$ cat config.mk
export PLATFORM = ihp-sg13g2
export DESIGN_NAME = acknowledge_control_8259a
export DESIGN_NICKNAME = d
export VERILOG_FILES = /design/src/rtl/interrupt_pkg_8259a.sv /design/src/rtl/in_service_resolver_8259a.sv /design/src/rtl/acknowledge_control_8259a.sv
export SDC_FILE = /design/constraint.sdc
export NUM_CORES = 1
export LEC_CHECK = 0
export BUFFER_PORTS_ARGS = -buffer_cell sg13g2_buf_2
export CAP_MARGIN = 20
export CELL_PAD_IN_SITES_DETAIL_PLACEMENT = 0
export CELL_PAD_IN_SITES_GLOBAL_PLACEMENT = 1
export CORE_MARGIN = 22
export CORE_UTILIZATION = 48
export CTS_CLUSTER_DIAMETER = 80
export DETAILED_ROUTE_END_ITERATION = 10
export PLACE_DENSITY_LB_ADDON = 0.3
export SYNTH_ARGS = -nofsm -noshare
export SYNTH_HDL_FRONTEND = slang
export SYNTH_HIERARCHICAL = 1
export SYNTH_SLANG_ARGS = --single-unit
export TNS_END_PERCENT = 50
$ cat constraint.sdc
create_clock -name clock -period 5.53 [get_ports clock]
set_input_delay 0.8295 -clock clock [delete_from_list [all_inputs] [get_ports clock]]
set_output_delay 0.8295 -clock clock [all_outputs]
set_load 0.02 [all_outputs]
$ cat src/rtl/interrupt_pkg_8259a.sv
// Shared types and helpers for the 8259A acknowledge path: FSM states,
// level/one-hot conversion and 8-bit circular rotates.
package interrupt_pkg_8259a;

  typedef enum logic [1:0] {
    IDLE = 2'd0,
    ACK1 = 2'd1,
    ACK2 = 2'd2
  } ack_state_t;

  function automatic logic [7:0] level_to_onehot(input logic [2:0] level);
    return 8'b0000_0001 << level;
  endfunction

  // Highest set bit wins; inputs are expected to be one-hot anyway.
  function automatic logic [2:0] onehot_to_level(input logic [7:0] onehot);
    logic [2:0] level;
    level = 3'd0;
    for (int i = 0; i < 8; i++) begin
      if (onehot[i]) level = 3'(i);
    end
    return level;
  endfunction

  function automatic logic [7:0] rotate_left(input logic [7:0] data, input logic [2:0] amount);
    logic [15:0] doubled;
    doubled = {data, data} << amount;
    return doubled[15:8];
  endfunction

  function automatic logic [7:0] rotate_right(input logic [7:0] data, input logic [2:0] amount);
    logic [15:0] doubled;
    doubled = {data, data} >> amount;
    return doubled[7:0];
  endfunction

endpackage

$ cat src/rtl/in_service_resolver_8259a.sv
// Picks the highest-priority in-service level under the current rotation.
// Purely combinational, no handshake.
module in_service_resolver_8259a
  import interrupt_pkg_8259a::*;
(
  input  logic [7:0] in_service_register,
  input  logic [2:0] priority_rotate,
  output logic [7:0] highest_level_in_service
);

  logic [2:0] start_level;
  logic [7:0] rotated;
  logic [7:0] lowest_bit;

  // Rotate so the level just above the lowest-priority one lands in bit 0,
  // isolate the lowest set bit, then rotate back.
  assign start_level = priority_rotate + 3'd1;
  assign rotated     = rotate_right(in_service_register, start_level);
  assign lowest_bit  = rotated & (~rotated + 8'd1);

  assign highest_level_in_service = rotate_left(lowest_bit, start_level);

endmodule

$ cat src/rtl/acknowledge_control_8259a.sv
// 8259A INTA sequencing: raises INT, sets ISR on pulse 1, drives the vector on pulse 2, handles EOI.
// Latency: INT and clear pulse register one cycle after the qualifying input; bus follows INTA by one cycle.
// No backpressure; SPURIOUS_IRQ7_EN turns an empty first INTA into a level-7 vector cycle.
module acknowledge_control_8259a
  import interrupt_pkg_8259a::*;
#(
  parameter logic AUTO_ROTATE_DEFAULT = 1'b0
) (
  input  logic       clock,
  input  logic       reset,
  input  logic [7:0] interrupt,
  input  logic [4:0] interrupt_vector_base,
  input  logic       auto_eoi_config,
  input  logic       auto_rotate_load,
  input  logic       auto_rotate_value,
  input  logic       end_of_interrupt,
  input  logic       specific_eoi,
  input  logic [2:0] eoi_level,
  input  logic       interrupt_acknowledge_n,
  output logic       interrupt_to_cpu,
  output logic [7:0] clear_interrupt_request,
  output logic [7:0] in_service_register,
  output logic [7:0] highest_level_in_service,
  output logic [2:0] priority_rotate,
  output logic [7:0] data_bus_out,
  output logic       out_control_data_bus
);

  ack_state_t state_q, state_nxt;
  logic       inta_n_q;
  logic       inta_fall, inta_rise;
  logic       auto_rotate_q;
  logic [2:0] level_q, level_nxt;
  logic [7:0] isr_nxt;
  logic [2:0] rotate_nxt;
  logic [7:0] clr_nxt;
  logic       int_nxt;
  logic       drive_nxt;
  logic [2:0] request_level;
  logic [7:0] request_onehot;
`ifdef SPURIOUS_IRQ7_EN
  logic       spurious_q, spurious_nxt;
`endif

  assign inta_fall      = inta_n_q & ~interrupt_acknowledge_n;
  assign inta_rise      = ~inta_n_q & interrupt_acknowledge_n;
  assign request_level  = onehot_to_level(interrupt);
  assign request_onehot = level_to_onehot(request_level);

  in_service_resolver_8259a u_resolver (
    .in_service_register     (in_service_register),
    .priority_rotate         (priority_rotate),
    .highest_level_in_service(highest_level_in_service)
  );

  always_comb begin
    state_nxt  = state_q;
    level_nxt  = level_q;
    isr_nxt    = in_service_register;
    rotate_nxt = priority_rotate;
    clr_nxt    = 8'h00;
    int_nxt    = interrupt_to_cpu;
    drive_nxt  = 1'b0;
`ifdef SPURIOUS_IRQ7_EN
    spurious_nxt = spurious_q;
`endif

    // EOI clears are applied first so a same-cycle ACK1 set overrides them.
    if (specific_eoi) begin
      if (in_service_register[eoi_level]) begin
        isr_nxt[eoi_level] = 1'b0;
        if (auto_rotate_q) rotate_nxt = eoi_level;
      end
    end else if (end_of_interrupt && (highest_level_in_service != 8'h00)) begin
      isr_nxt = isr_nxt & ~highest_level_in_service;
      if (auto_rotate_q) rotate_nxt = onehot_to_level(highest_level_in_service);
    end

    case (state_q)
      IDLE: begin
        int_nxt = (interrupt != 8'h00);
        if (inta_fall) begin
          int_nxt = 1'b0;
          if (interrupt != 8'h00) begin
            level_nxt = request_level;
            isr_nxt   = isr_nxt | request_onehot;
            clr_nxt   = request_onehot;
            state_nxt = ACK1;
`ifdef SPURIOUS_IRQ7_EN
            spurious_nxt = 1'b0;
          end else begin
            level_nxt    = 3'd7;
            spurious_nxt = 1'b1;
            state_nxt    = ACK1;
`endif
          end
        end
      end
      ACK1: begin
        int_nxt = 1'b0;
        if (inta_rise) state_nxt = ACK2;
      end
      ACK2: begin
        int_nxt   = 1'b0;
        drive_nxt = ~interrupt_acknowledge_n;
        if (inta_rise) begin
          state_nxt = IDLE;
`ifdef SPURIOUS_IRQ7_EN
          if (auto_eoi_config && !spurious_q) begin
`else
          if (auto_eoi_config) begin
`endif
            isr_nxt[level_q] = 1'b0;
            if (auto_rotate_q) rotate_nxt = level_q;
          end
        end
      end
      default: state_nxt = IDLE;
    endcase
  end

  always_ff @(posedge clock) begin
    if (reset) begin
      state_q                 <= IDLE;
      inta_n_q                <= 1'b1;
      auto_rotate_q           <= AUTO_ROTATE_DEFAULT;
      level_q                 <= 3'd0;
      in_service_register     <= 8'h00;
      priority_rotate         <= 3'b111;
      clear_interrupt_request <= 8'h00;
      interrupt_to_cpu        <= 1'b0;
      data_bus_out            <= 8'h00;
      out_control_data_bus    <= 1'b0;
`ifdef SPURIOUS_IRQ7_EN
      spurious_q              <= 1'b0;
`endif
    end else begin
      state_q                 <= state_nxt;
      inta_n_q                <= interrupt_acknowledge_n;
      level_q                 <= level_nxt;
      in_service_register     <= isr_nxt;
      priority_rotate         <= rotate_nxt;
      clear_interrupt_request <= clr_nxt;
      interrupt_to_cpu        <= int_nxt;
      out_control_data_bus    <= drive_nxt;
      data_bus_out            <= drive_nxt ? {interrupt_vector_base, level_q} : 8'h00;
      if (auto_rotate_load) auto_rotate_q <= auto_rotate_value;
`ifdef SPURIOUS_IRQ7_EN
      spurious_q              <= spurious_nxt;
`endif
    end
  end

endmodule
==> results.md, run 1 <==
STA:
- The hold violation total from the final report is 0.
- The total negative slack for setup checks is 0 ns.
- The normalized max-slew margin is 82.6%.
- The worst setup skew after layout is 0.00673 ns.
- The number of max-slew violations in the final report came to 0.
- Timing would allow up to 311 MHz.
- Of the available clock period, the critical path in the final layout requires 58.1%.
- Setup violations remaining at the end of the flow were counted as 0.
- The number of max-fanout violations in the final report was 0.
- The final critical path time including I/O delays and setup is 3.22 ns.
- The transition time of the tightest slew-check pin is 0.436 ns.
- Setup repair after global routing left no endpoint under its margin.

Drt:
- The number of nets with antenna violations after detailed routing is 0.
- After detailed routing, the number of vias per cell comes to 6.20.
- The detailed-route DRC error count is 0.
- Summing over every cut layer, the via total after detailed routing is 2689.
- The routed length per placed instance is 25.8 um.
- The iteration-0 DRC count of the detailed router is 287.
- The first detailed-routing pass ran for 4 iterations.
- The post-detailed-routing wire length is 11200 um.

Synth:
- The fraction of the mapped netlist area in compound gates is 12.9%.
- Counting distinct cell types in the post-synthesis netlist gives 34.
- The share of synthesized area occupied by flip-flops and latches is 35.6%.
- The main combinational cell family by area after synthesis is simple AND/OR/NAND/NOR gates.
- Of the total synthesized cell area, the portion taken by XOR and XNOR cells is 0.587%.
- The synthesized area divided by synthesized cell count is 15.3 um2.
- Counting every instance in the synthesized netlist gives 323.
- The summed instance area of the synthesized netlist is 0.00495 mm2.
- Of the total synthesized cell area, the portion taken by AND, OR, NAND and NOR gates is 29.7%.
- The number of synthesis warnings is 4.
- The multiplexer area fraction after synthesis is 14.6%.
- The most used flip-flop cell after synthesis is sg13g2_dfrbpq_1.
- After synthesis the netlist holds a flip-flop and latch count of 36.

Setup path:
- The depth of the worst register-to-register path is 15.
- The worst setup path is captured at a primary output.
- The signal on the critical path passes through buf_1 > mux4_1 > or2_1 > mux2_1 > nor4_2 > buf_1 > nand4_1 > and2_1 > a22oi_1 > buf_2.
- In this design, the stage delay of the slowest critical-path cell is 0.38 ns.
- In this run the critical register-to-register path is captured at priority_rotate[1].
- Data arrives at the worst endpoint at 2.39 ns.
- The reg-to-reg startpoint is priority_rotate[0].
- The cell repeated most along the worst path is sg13g2_buf_1.
- For the worst setup path, the data required time is 4.70 ns.
- The cell count along the critical path is 10.
- The worst setup path is launched from a register.
- The cell with the largest stage delay on the worst path is sg13g2_mux4_1.
- The number of buffers and inverters on the critical path is 3.
- The worst setup path endpoint is highest_level_in_service[4].
- Of all nets on the critical path, the largest fanout is 8.
- The source of the critical timing path is priority_rotate[0].
- The worst register-to-register path has a setup slack of 2.75 ns.
- Among cell families on the critical path, the largest total delay comes from buffers and inverters.
- The critical path in this run is classified as register to primary output.

Floorplanning:
- Across the placement rows, the number of tap cells is 0.
- The chip width is 146 um.
- In this run the count of I/O pins placed on the die edge is 61.
- After floorplanning, the core was divided into 26 placement rows.
- The effective utilization at floorplan is 49.7%.
- The core region is 0.00995 mm2.
- The die height is 146 um.
- The die covers 0.0212 mm2.

Placed design:
- The routability-driven placement congestion ratio is 0.504.
- Buffers placed on the I/O ports in this run total 60.
- The placed standard-cell area is 0.00565 mm2.
- The detailed placer's ending HPWL is 8900 um.

Global route:
- The number of antenna violations at the first check in global routing is 0.
- Global routing consumed, over all layers together, 7.41% of the routing resources.
- The remaining global-route overflow is 0.
- The via count of the first global-routing pass was 2575.
- The first global-routing pass estimated 17700 um of wire.
- The maximum number of pins on one net before global-route repair is 9.

Clocking:
- The cell sitting at the root of the clock tree is a sg13g2_buf_4.
- Clock-pin slew was measured on the worst setup and hold paths at 0.04 ns.
- In this run, CTS created clock tree buffers numbering 9.
- TritonCTS built the clock tree.
- Once the clock tree was built, the resizer swapped 0 gates to a different size.
- Counting every sink on the clock net gives 36.
- The H-tree generated during clock tree synthesis spans 3 levels.
- Once the clock tree was built, the setup fixing pass inserted 0 buffers.
- The worst-skew pair later-pin latency is 0.22 ns.
- Hold repair after CTS inserted 0 buffers.
- The maximum count of clock buffers along a single path is 2.

Final layout:
- The area growth from synthesis to final layout is 17.3%.
- The summed area of non-filler cells in the final layout is 0.00580 mm2.
- The final net count is 456.
- 0 antenna diodes ended up in the layout.
- The library cell used most frequently in the layout, excluding fill and tap cells, is sg13g2_buf_2.
- The post-route netlist has 17.5% of its cells at a drive strength greater than 1.
- In the layout the commonest cells are sg13g2_buf_2, sg13g2_dfrbpq_1, sg13g2_tiehi, sg13g2_nor2_1, sg13g2_a21oi_1.

Pwr:
- In this run the power density over the cells is 101 mW/mm2.
- The worst supply voltage drop on vdd is 822 uV.
- The analysis attributes to cell leakage a power of 277 nW.

Status:
- The run finished with clean final reports.

Job:
- The count of maximum capacitance violations is 0.

Hold path:
- The kind of path behind the tightest hold check is register to register.
## flip-flops by register name, summed over array words and instances, names as in the netlist
signal                   count
auto_rotate_q                1
clear_interrupt_request      8
data_bus_out                 8
in_service_register          8
inta_n_q                     1
interrupt_to_cpu             1
level_q                      3
out_control_data_bus         1
priority_rotate              3
state_q                      2
## per-layer routing
| metal | track usage, % | wire length [um] | vias up |
|---|---|---|---|
| Metal5 | 0 | 42 | - |
| Metal4 | 0.130 | 421 | 4 |
| Metal3 | 10.3 | 4490 | 68 |
| Metal2 | 20.6 | 6220 | 1230 |
| Metal1 | - | - | 1387 |
## cell type report
type / count / area [um2]
inverters: 19 / 103
fillers: 588 / 4150
repair buffers: 77 / 668
clock buffers: 9 / 131
multi-input cells: 253 / 2860
clock inverters: 4 / 21.8
flip-flops and latches: 36 / 1760
tie cells: 36 / 261
## worst min-delay path by stage
stage / start / end / slack (ns) / depth (start not counted)
5_1_grt: state_q[1] / state_q[0] / 0.34 / 1
4_1_cts: state_q[1] / state_q[0] / 0.32 / 1
3_5_place_dp: state_q[1] / state_q[0] / 0.31 / 1
3_3_place_gp: state_q[1] / state_q[0] / 0.31 / 1
2_1_floorplan: state_q[1] / state_q[0] / 0.28 / 1
6_report: state_q[1] / state_q[0] / 0.32 / 1
## cell families (layout without fill, tap and decap cells)
logic type	Yosys count	count (layout)
AO/OA/AOI/OAI	63	63
flip-flops	36	36
other	1	36
buffers and inverters	33	109
multiplexers	31	31
AND/OR/NAND/NOR	157	157
XOR/XNOR	2	2
## where the power goes
group | total [mW] | internal (mW) | switching (mW)
Combinational | 0.0973 | 0.0433 | 0.0539
Clock | 0.123 | 0.0618 | 0.0610
Sequential | 0.363 | 0.356 | 0.00684
Total | 0.584 | 0.462 | 0.122
## cells in the mapped netlist, drive strengths merged, types with 14 or more instances
cell type  instances  area, um2
and2              20        181
nor2b             14        127
nor2              28        203
mux2              23        417
a21oi             28        254
nand3             19        172
buf               14        220
inv               19        103
nand2             16        123
dfrbpq            36       1760
## worst register-to-register path, stage delays in order, from the launching register on
cell,delay (ns)
sg13g2_dfrbpq_1,0.26
sg13g2_buf_1,0.30
sg13g2_mux4_1,0.38
sg13g2_or2_1,0.13
sg13g2_mux2_1,0.12
sg13g2_nor4_2,0.16
sg13g2_buf_1,0.20
sg13g2_nand4_1,0.14
sg13g2_and2_1,0.10
sg13g2_a22oi_1,0.21
sg13g2_nor4_1,0.13
sg13g2_a21oi_1,0.17
sg13g2_nor2_1,0.07
sg13g2_a21o_1,0.15
sg13g2_a21oi_1,0.09
sg13g2_o21ai_1,0.06
## metrics by stage
step | hold WS (ns) | std cells | setup slack, ns | util (%) | power (mW)
after global routing | 0.336 | 434 | 2.12 | 58.3 | 0.606
after floorplan | 0.285 | 358 | 3.04 | - | 0.439
after detailed placement | 0.314 | 421 | 2.57 | 56.8 | 0.463
final | 0.320 | 434 | 2.31 | 58.3 | 0.584
after CTS | 0.318 | 434 | 2.31 | 58.3 | 0.586
after global placement | 0.312 | 421 | 2.64 | 56.8 | 0.462
Power figures use the tool's default switching activity.
==> run 2, diff against run 1 <==
--- a/config.mk
+++ b/config.mk
@@ -10,7 +10,7 @@
 export CELL_PAD_IN_SITES_DETAIL_PLACEMENT = 0
 export CELL_PAD_IN_SITES_GLOBAL_PLACEMENT = 1
 export CORE_MARGIN = 22
-export CORE_UTILIZATION = 48
+export CORE_UTILIZATION = 44
 export CTS_CLUSTER_DIAMETER = 80
 export DETAILED_ROUTE_END_ITERATION = 10
 export PLACE_DENSITY_LB_ADDON = 0.3
==> constraint.sdc (replaced) <==
create_clock -name clock -period 3.1 [get_ports clock]
set_input_delay 0.465 -clock clock [delete_from_list [all_inputs] [get_ports clock]]
set_output_delay 0.465 -clock clock [all_outputs]
set_load 0.02 [all_outputs]
==> results.md, run 2 (synthesis gave the netlist of run 1 again) <==
Clocking:
- The number of gates resized after cts is 0.
- The clock passes through at most 2 buffers.
- The cell sitting at the root of the clock tree is a sg13g2_buf_4.
- The number of buffers inserted to repair setup after CTS is 0.
- The later pin in the worst-skew pair is clocked with a latency of 0.22 ns.
- The number of hold buffers added after CTS was 0.
- The clock-pin slew reported for the worst setup and hold paths after clock tree synthesis is 0.04 ns.
- The TritonCTS clock tree is built.
- CTS built an H-tree with a depth of 3.
- The tree built by TritonCTS fans out to 36 sinks.
- The TritonCTS buffer count is 9.

STA:
- The smallest clock period supported by the final layout is computed as 2.79 ns.
- The hold violation total from the final report is 0.
- Setup violations remaining at the end of the flow were counted as 0.
- Headroom to the max-slew limit came out at 86.0%.
- The total negative slack for setup checks is 0 ns.
- The transition time of the tightest slew-check pin is 0.352 ns.
- The number of max-slew violations in the final report is 0.
- The post-route fraction of the period consumed by the critical path is 90.0%.
- Setup repair after global routing left no endpoint under its margin.
- For this run, the top clock speed supported by timing is 359 MHz.
- The number of max-fanout violations in the final report is 0.
- The tightest hold path in the finished design has a slack of 0.338 ns.
- The worst setup skew after layout is 0.00390 ns.

Pwr:
- Per report_power, the clock group accounts for 21.1% of the total.
- The analysis attributes to net switching a power of 0.219 mW.
- The cell-internal power is 0.824 mW.
- Per report_power, the combinational group accounts for 16.7% of the total.
- The total power per unit cell area is 179 mW/mm2.
- The share of total power consumed by net switching is 21.0%.
- Sequential cells account for 62.2% of the total power.
- The leakage power of the design is 327 nW.
- VDD sags by at most 1620 uV.

Setup path:
- Traced cell by cell, the critical path runs through buf_1 > mux4_1 > or2_1 > mux2_1 > nor4_2 > buf_1 > nand4_1 > and2_1 > a22oi_1 > buf_2.
- The biggest fanout along the worst timing path is 8.
- The cell repeated most along the worst path is sg13g2_buf_1.
- The delay contributed by the slowest stage of the critical path is 0.37 ns.
- The critical path is of the register to primary output type.
- The worst path required time is 2.63 ns.
- The startpoint type of the worst setup path is a register.
- At the worst endpoint, the arrival time is 2.32 ns.
- The setup check on the worst reg-to-reg path leaves a slack of 0.40 ns.
- The cell with the largest stage delay on the worst path is sg13g2_mux4_1.
- In this run the critical register-to-register path is launched from priority_rotate[1].
- The endpoint of the lowest-slack register-to-register path is priority_rotate[0].
- The worst setup path is captured at a primary output.
- Counting cells, the worst reg-to-reg path comes to 15.

Floorplanning:
- The row count is 27.
- The die area is 0.0225 mm2.
- The area inside the core boundary is 0.0108 mm2.
- The die height is 150 um.
- The effective utilization at floorplan is 45.9%.
- The floorplan step set the die width to 150 um.
- 61 I/O pins were placed.
- The number of well taps is 0.

Hold path:
- The end point of the worst hold path is state_q[0].
- The path class of the tightest hold or removal check is register to register.
- The source of the worst hold timing path is state_q[1].
- Along the worst hold path, the cell count comes to 1.

Global route:
- The highest-utilization routing layer at the global route stage is Metal2.
- The first global-routing pass estimated 16900 um of wire.
- Entering global routing, the biggest net connects 9 pins.
- Global routing finished with a remaining overflow of 0.
- The via count of the first global-routing pass was 2700.
- The global routing Metal4 resource utilization is 0.294%.
- Global routing consumed, on the Metal2 layer, 17.6% of the routing resources.
- The number of antenna violations at the first check in global routing is 0.
- The routing usage on Metal3 is 10.1%.
- The aggregate global-route resource usage is 6.77%.

Final layout:
- The net count of the finished layout is 459.
- The number of fill cells in the layout is 660.
- The number of non-filler instances in the completed layout is 437.
- Cells with a size suffix above 1 make up 17.4% of the layout.
- The summed area of non-filler cells in the final layout is 0.00583 mm2.
- The leading cell type in the layout, fill and taps excluded is sg13g2_buf_2.
- In the layout the commonest cells are sg13g2_buf_2, sg13g2_dfrbpq_1, sg13g2_tiehi, sg13g2_nor2_1, sg13g2_a21oi_1.
- Cells fill 54.1% of the core in the end.
- The largest registers in the layout are clear_interrupt_request: 8 flops, data_bus_out: 8 flops, in_service_register: 8 flops.
- 0 antenna diodes ended up in the layout.
- The area growth from synthesis to final layout is 17.7%.

Status:
- The run finished with clean final reports.

Drt:
- The post-detailed-route via-to-cell ratio is 6.14.
- The routed design has 11200 um of wire.
- The length of the first detailed-routing pass in iterations is 4.
- After detailed routing, the number of remaining DRC violations is 0.
- The routed layout has 2684 vias.
- Dividing the detail-routed wire length by the instance count gives 25.7 um.
- The count of nets left with antenna violations once routing finished came out at 0.
- The first routing iteration left 151 violations.

Placed design:
- Detailed placement ended at an HPWL of 9150 um.
- The quantity of I/O buffers inserted on ports is 60.
- The number of placed cells counting well taps is 424.
- The routability-driven placement congestion ratio is 0.542.
- Summing all placed instances gives a cell area of 0.00567 mm2.

Job:
- The tool flagged a number of max-cap violations equal to 0.
[run 2: final cells by class]
cell class,instances,area (um2),area share (%)
Multi-Input combinational cell,253,2860,49.0
Sequential cell,36,1760,30.3
Timing Repair Buffer,80,689,11.8
Tie cell,36,261,4.48
Clock buffer,9,131,2.24
Inverter,19,103,1.78
Clock inverter,4,21.8,0.374
[run 2: worst max-delay path, delay by kind of cell (launching register included)]
family	cells	cell delay (ns)
buffers and inverters	3	0.59
and+or+nand+nor	4	0.59
muxes	2	0.49
DFF	1	0.22
AOI/OAI and AO/OA	1	0.21
[run 2: power groups by stage]
| stage | logic (mW) | registers, mW | clock network [mW] |
|---|---|---|---|
| after global placement | 0.171 | 0.655 | 0 |
| final | 0.175 | 0.648 | 0.220 |
| after detailed placement | 0.173 | 0.656 | 0 |
| after CTS | 0.173 | 0.648 | 0.230 |
| after global routing | 0.190 | 0.649 | 0.244 |
| after floorplan | 0.128 | 0.655 | 0 |
[run 2: per-layer routing]
metal	vias to the layer above	wire (um)	share of wire (%)
Metal4	0	406	3.6
Metal3	71	4710	42
Metal1	1400	-	-
Metal2	1213	6090	54
Metal5	-	0	0
[run 2: how the worst max path moves through the flow]
stage                                  endpoint                from  cells after the start
finish              highest_level_in_service[4]  priority_rotate[1]                     10
global route        highest_level_in_service[4]  priority_rotate[1]                     10
CTS                 highest_level_in_service[4]  priority_rotate[1]                     10
detailed placement           priority_rotate[0]  priority_rotate[1]                     15
global placement             priority_rotate[0]  priority_rotate[1]                     15
floorplan                    priority_rotate[2]  priority_rotate[1]                     15
[run 2: stage by stage]
| step | total power, mW | setup slack [ns] |
|---|---|---|
| detailed placement | 0.828 | 0.451 |
| CTS | 1.05 | 0.304 |
| finish | 1.04 | 0.311 |
| global route | 1.08 | 0.122 |
| global placement | 0.827 | 0.551 |
| floorplan | 0.783 | 0.738 |
==> run 3, diff against run 2 <==
==> constraint.sdc (replaced) <==
create_clock -name clock -period 2.8 [get_ports clock]
set_input_delay 0.42 -clock clock [delete_from_list [all_inputs] [get_ports clock]]
set_output_delay 0.42 -clock clock [all_outputs]
set_load 0.02 [all_outputs]
==> results.md, run 3 (synthesis gave the netlist of run 1 again) <==
Status:
- The flow ran to the end, and the final reports show no timing, DRC or antenna violations.

Floorplanning:
- Once the floorplan was initialized, standard cells occupied 45.9% of the core.
- The die height is 150 um.
- The floorplan step set the die width to 150 um.
- The floorplan step defined a core boundary enclosing 0.0108 mm2.
- The I/O pin count is 61.
- The floorplan has 27 rows.
- The number of well taps is 0.
- The die covers 0.0225 mm2.

Final layout:
- The number of fill cells in the layout is 657.
- In the final layout, the registers with the most flip-flops are clear_interrupt_request: 8 flops, data_bus_out: 8 flops, in_service_register: 8 flops.
- After the last flow step, the layout net total stands at 460.
- The library cell used most frequently in the layout, excluding fill and tap cells, is sg13g2_buf_2.
- Summing all multi-input logic gate instances after layout gives 0.00286 mm2.
- 0 antenna diodes ended up in the layout.
- The area growth from synthesis to final layout is 18.0%.
- In the final layout, the share of cells above drive strength 1 is 18.0%.
- In the layout the commonest cells are sg13g2_buf_2, sg13g2_tiehi, sg13g2_dfrbpq_1, sg13g2_nor2_1, sg13g2_a21oi_1.
- The summed area of non-filler cells in the final layout is 0.00584 mm2.
- The register area is 0.00177 mm2.

Global route:
- The remaining global-route overflow is 0.
- The maximum number of pins on one net before global-route repair is 9.
- The number of antenna violations at the first check in global routing is 0.
- The via count of the first global-routing pass was 2771.
- The aggregate global-route resource usage is 6.89%.
- The first global-routing pass estimated 17300 um of wire.

Setup path:
- The cell with the largest stage delay on the worst path is sg13g2_dfrbpq_1.
- Data arrives at the worst endpoint at 2.15 ns.
- The worst setup path category is register to primary output.
- The critical path goes through buf_2 > mux4_1 > or2_1 > mux2_1 > nor4_2 > buf_1 > buf_1 > a21oi_1 > a22oi_1 > mux2_1 > buf_2.
- The delay contributed by the slowest stage of the critical path is 0.29 ns.
- The startpoint type of the worst setup path is a register.
- Along the worst path, the maximum fanout reaches 8.
- Data on the critical path is required at its endpoint by 2.38 ns.
- STA classifies the critical path endpoint as a primary output.

Clocking:
- TritonCTS built the clock tree.
- In this run the clock root is driven by a sg13g2_buf_4.
- The clock-pin slew reported for the worst setup and hold paths after clock tree synthesis is 0.04 ns.
- Buffers added to address setup during post-CTS repair amount to 0.
- The count of clock tree sinks is 36.
- In this run, CTS created clock tree buffers numbering 9.
- The maximum count of clock buffers along a single path is 2.
- The H-tree generated during clock tree synthesis spans 3 levels.
- The worst-skew pair later-pin latency is 0.22 ns.

Pwr:
- The worst-case IR drop observed on VDD is 1910 uV.
- The share of total power consumed by net switching is 20.7%.
- The share of power burned in combinational logic is 16.9%.
- In this run, flip-flops and latches consume 62.3% of the power.
- Cell internal power was estimated by the tool at 0.913 mW.
- The clock network is responsible for 20.8% of the overall power.
- Summed over all nets, the switching power comes to 0.238 mW.
- The total power per unit cell area is 197 mW/mm2.
- The leakage power of the design is 327 nW.

STA:
- For the pin with the worst max-slew slack, the measured transition is 0.362 ns.
- The number of max-fanout violations in the final report was 0.
- Setup repair after global routing left no endpoint under its margin.
- The number of setup violations in the final report is 0.
- The clock arrives with 0.00506 ns of skew.
- The post-route fraction of the period consumed by the critical path is 91.9%.
- The number of max-slew violations in the final report is 0.
- For the finished layout, the period the worst path requires is 2.57 ns.
- The hold violation total from the final report is 0.
- The achievable frequency is 389 MHz.
- The post-route worst setup slack is 0.227 ns.
- The normalized max-slew margin is 85.6%.
- The total negative slack for setup checks is 0 ns.

Placed design:
- Detailed placement ended at an HPWL of 9230 um.
- The pre-CTS worst setup slack is 0.175 ns.
- The placed standard-cell area is 0.00568 mm2.
- The quantity of I/O buffers inserted on ports is 60.
- The routability-driven placement congestion ratio is 0.528.

Drt:
- In this run the remaining antenna-violating nets after routing total 0.
- The post-detailed-routing wire length is 11200 um.
- The iteration-0 DRC count of the detailed router is 185.
- For this run, the detailed router's first-pass iteration total came to 4.
- Dividing the detail-routed wire length by the instance count gives 25.5 um.
- The detailed-route DRC error count is 0.
- The post-detailed-route via-to-cell ratio is 6.13.
- The detailed-route via count is 2683.

Job:
- The count of maximum capacitance violations is 0.

Hold path:
- The kind of path behind the tightest hold check is register to register.
[run 3: cell count changes in the layout (fill, tap and decap cells not counted)]
| cell | change |
|---|---|
| sg13g2_buf_1 | -1 |
| sg13g2_dfrbpq_1 | -1 |
| sg13g2_buf_2 | +2 |
| sg13g2_dfrbpq_2 | +1 |
[run 3: repair_timing]
item | 4_1_cts | 5_1_grt
gates resized for setup | 0 | 3
setup endpoints to repair | 0 | 5
hold buffers | 0 | 0
hold endpoints to repair | 0 | 0
[run 3: final cells by class]
type | count | area share, %
inverter | 19 | 1.77
sequential | 36 | 30.2
timing repair buffer | 81 | 12.0
tie | 36 | 4.47
clock buffer | 9 | 2.24
multi-input combinational | 253 | 48.9
clock inverter | 4 | 0.373
[run 3: worst paths after layout]
path | slack, ns | startpoint | end | depth (start not counted)
hold reg to reg | 0.34 | state_q[1] | state_q[0] | 1
setup reg to reg | 0.23 | priority_rotate[1] | priority_rotate[1] | 16
setup / recovery | 0.23 | priority_rotate[1] | highest_level_in_service[2] | 11
hold / removal | 0.34 | state_q[1] | state_q[0] | 1
[run 3: per-stage QoR]
step                      util (%)  power, mW  instances  hold WS, ns
after floorplan                  -      0.867        358        0.285
after global placement        52.7      0.916        425        0.316
after detailed placement      52.7      0.917        425        0.333
after CTS                     54.1       1.16        438        0.335
after global routing          54.2       1.20        438        0.324
final                         54.2       1.15        438        0.338
[run 3: power groups by stage]
stage / clock, mW / sequential (mW) / combinational [mW]
3_5_place_dp: 0 / 0.725 / 0.192
2_1_floorplan: 0 / 0.725 / 0.142
4_1_cts: 0.248 / 0.717 / 0.193
6_report: 0.240 / 0.717 / 0.195
5_1_grt: 0.269 / 0.718 / 0.211
3_3_place_gp: 0 / 0.725 / 0.191
[run 3: critical path, delay by kind of cell (launching register included)]
kind	cells	cell delay [ns]
buffers and inverters	4	0.63
multiplexers	3	0.54
flip-flops	1	0.29
AND/OR/NAND/NOR	2	0.27
AO/OA/AOI/OAI	2	0.19
[run 3: per-layer routing]
metal	vias up	GRT usage, %	wire (um)
Metal1	1401	-	-
Metal2	1186	18.1	5990
Metal3	94	10.1	4690
Metal4	2	0.483	491
Metal5	-	0	1
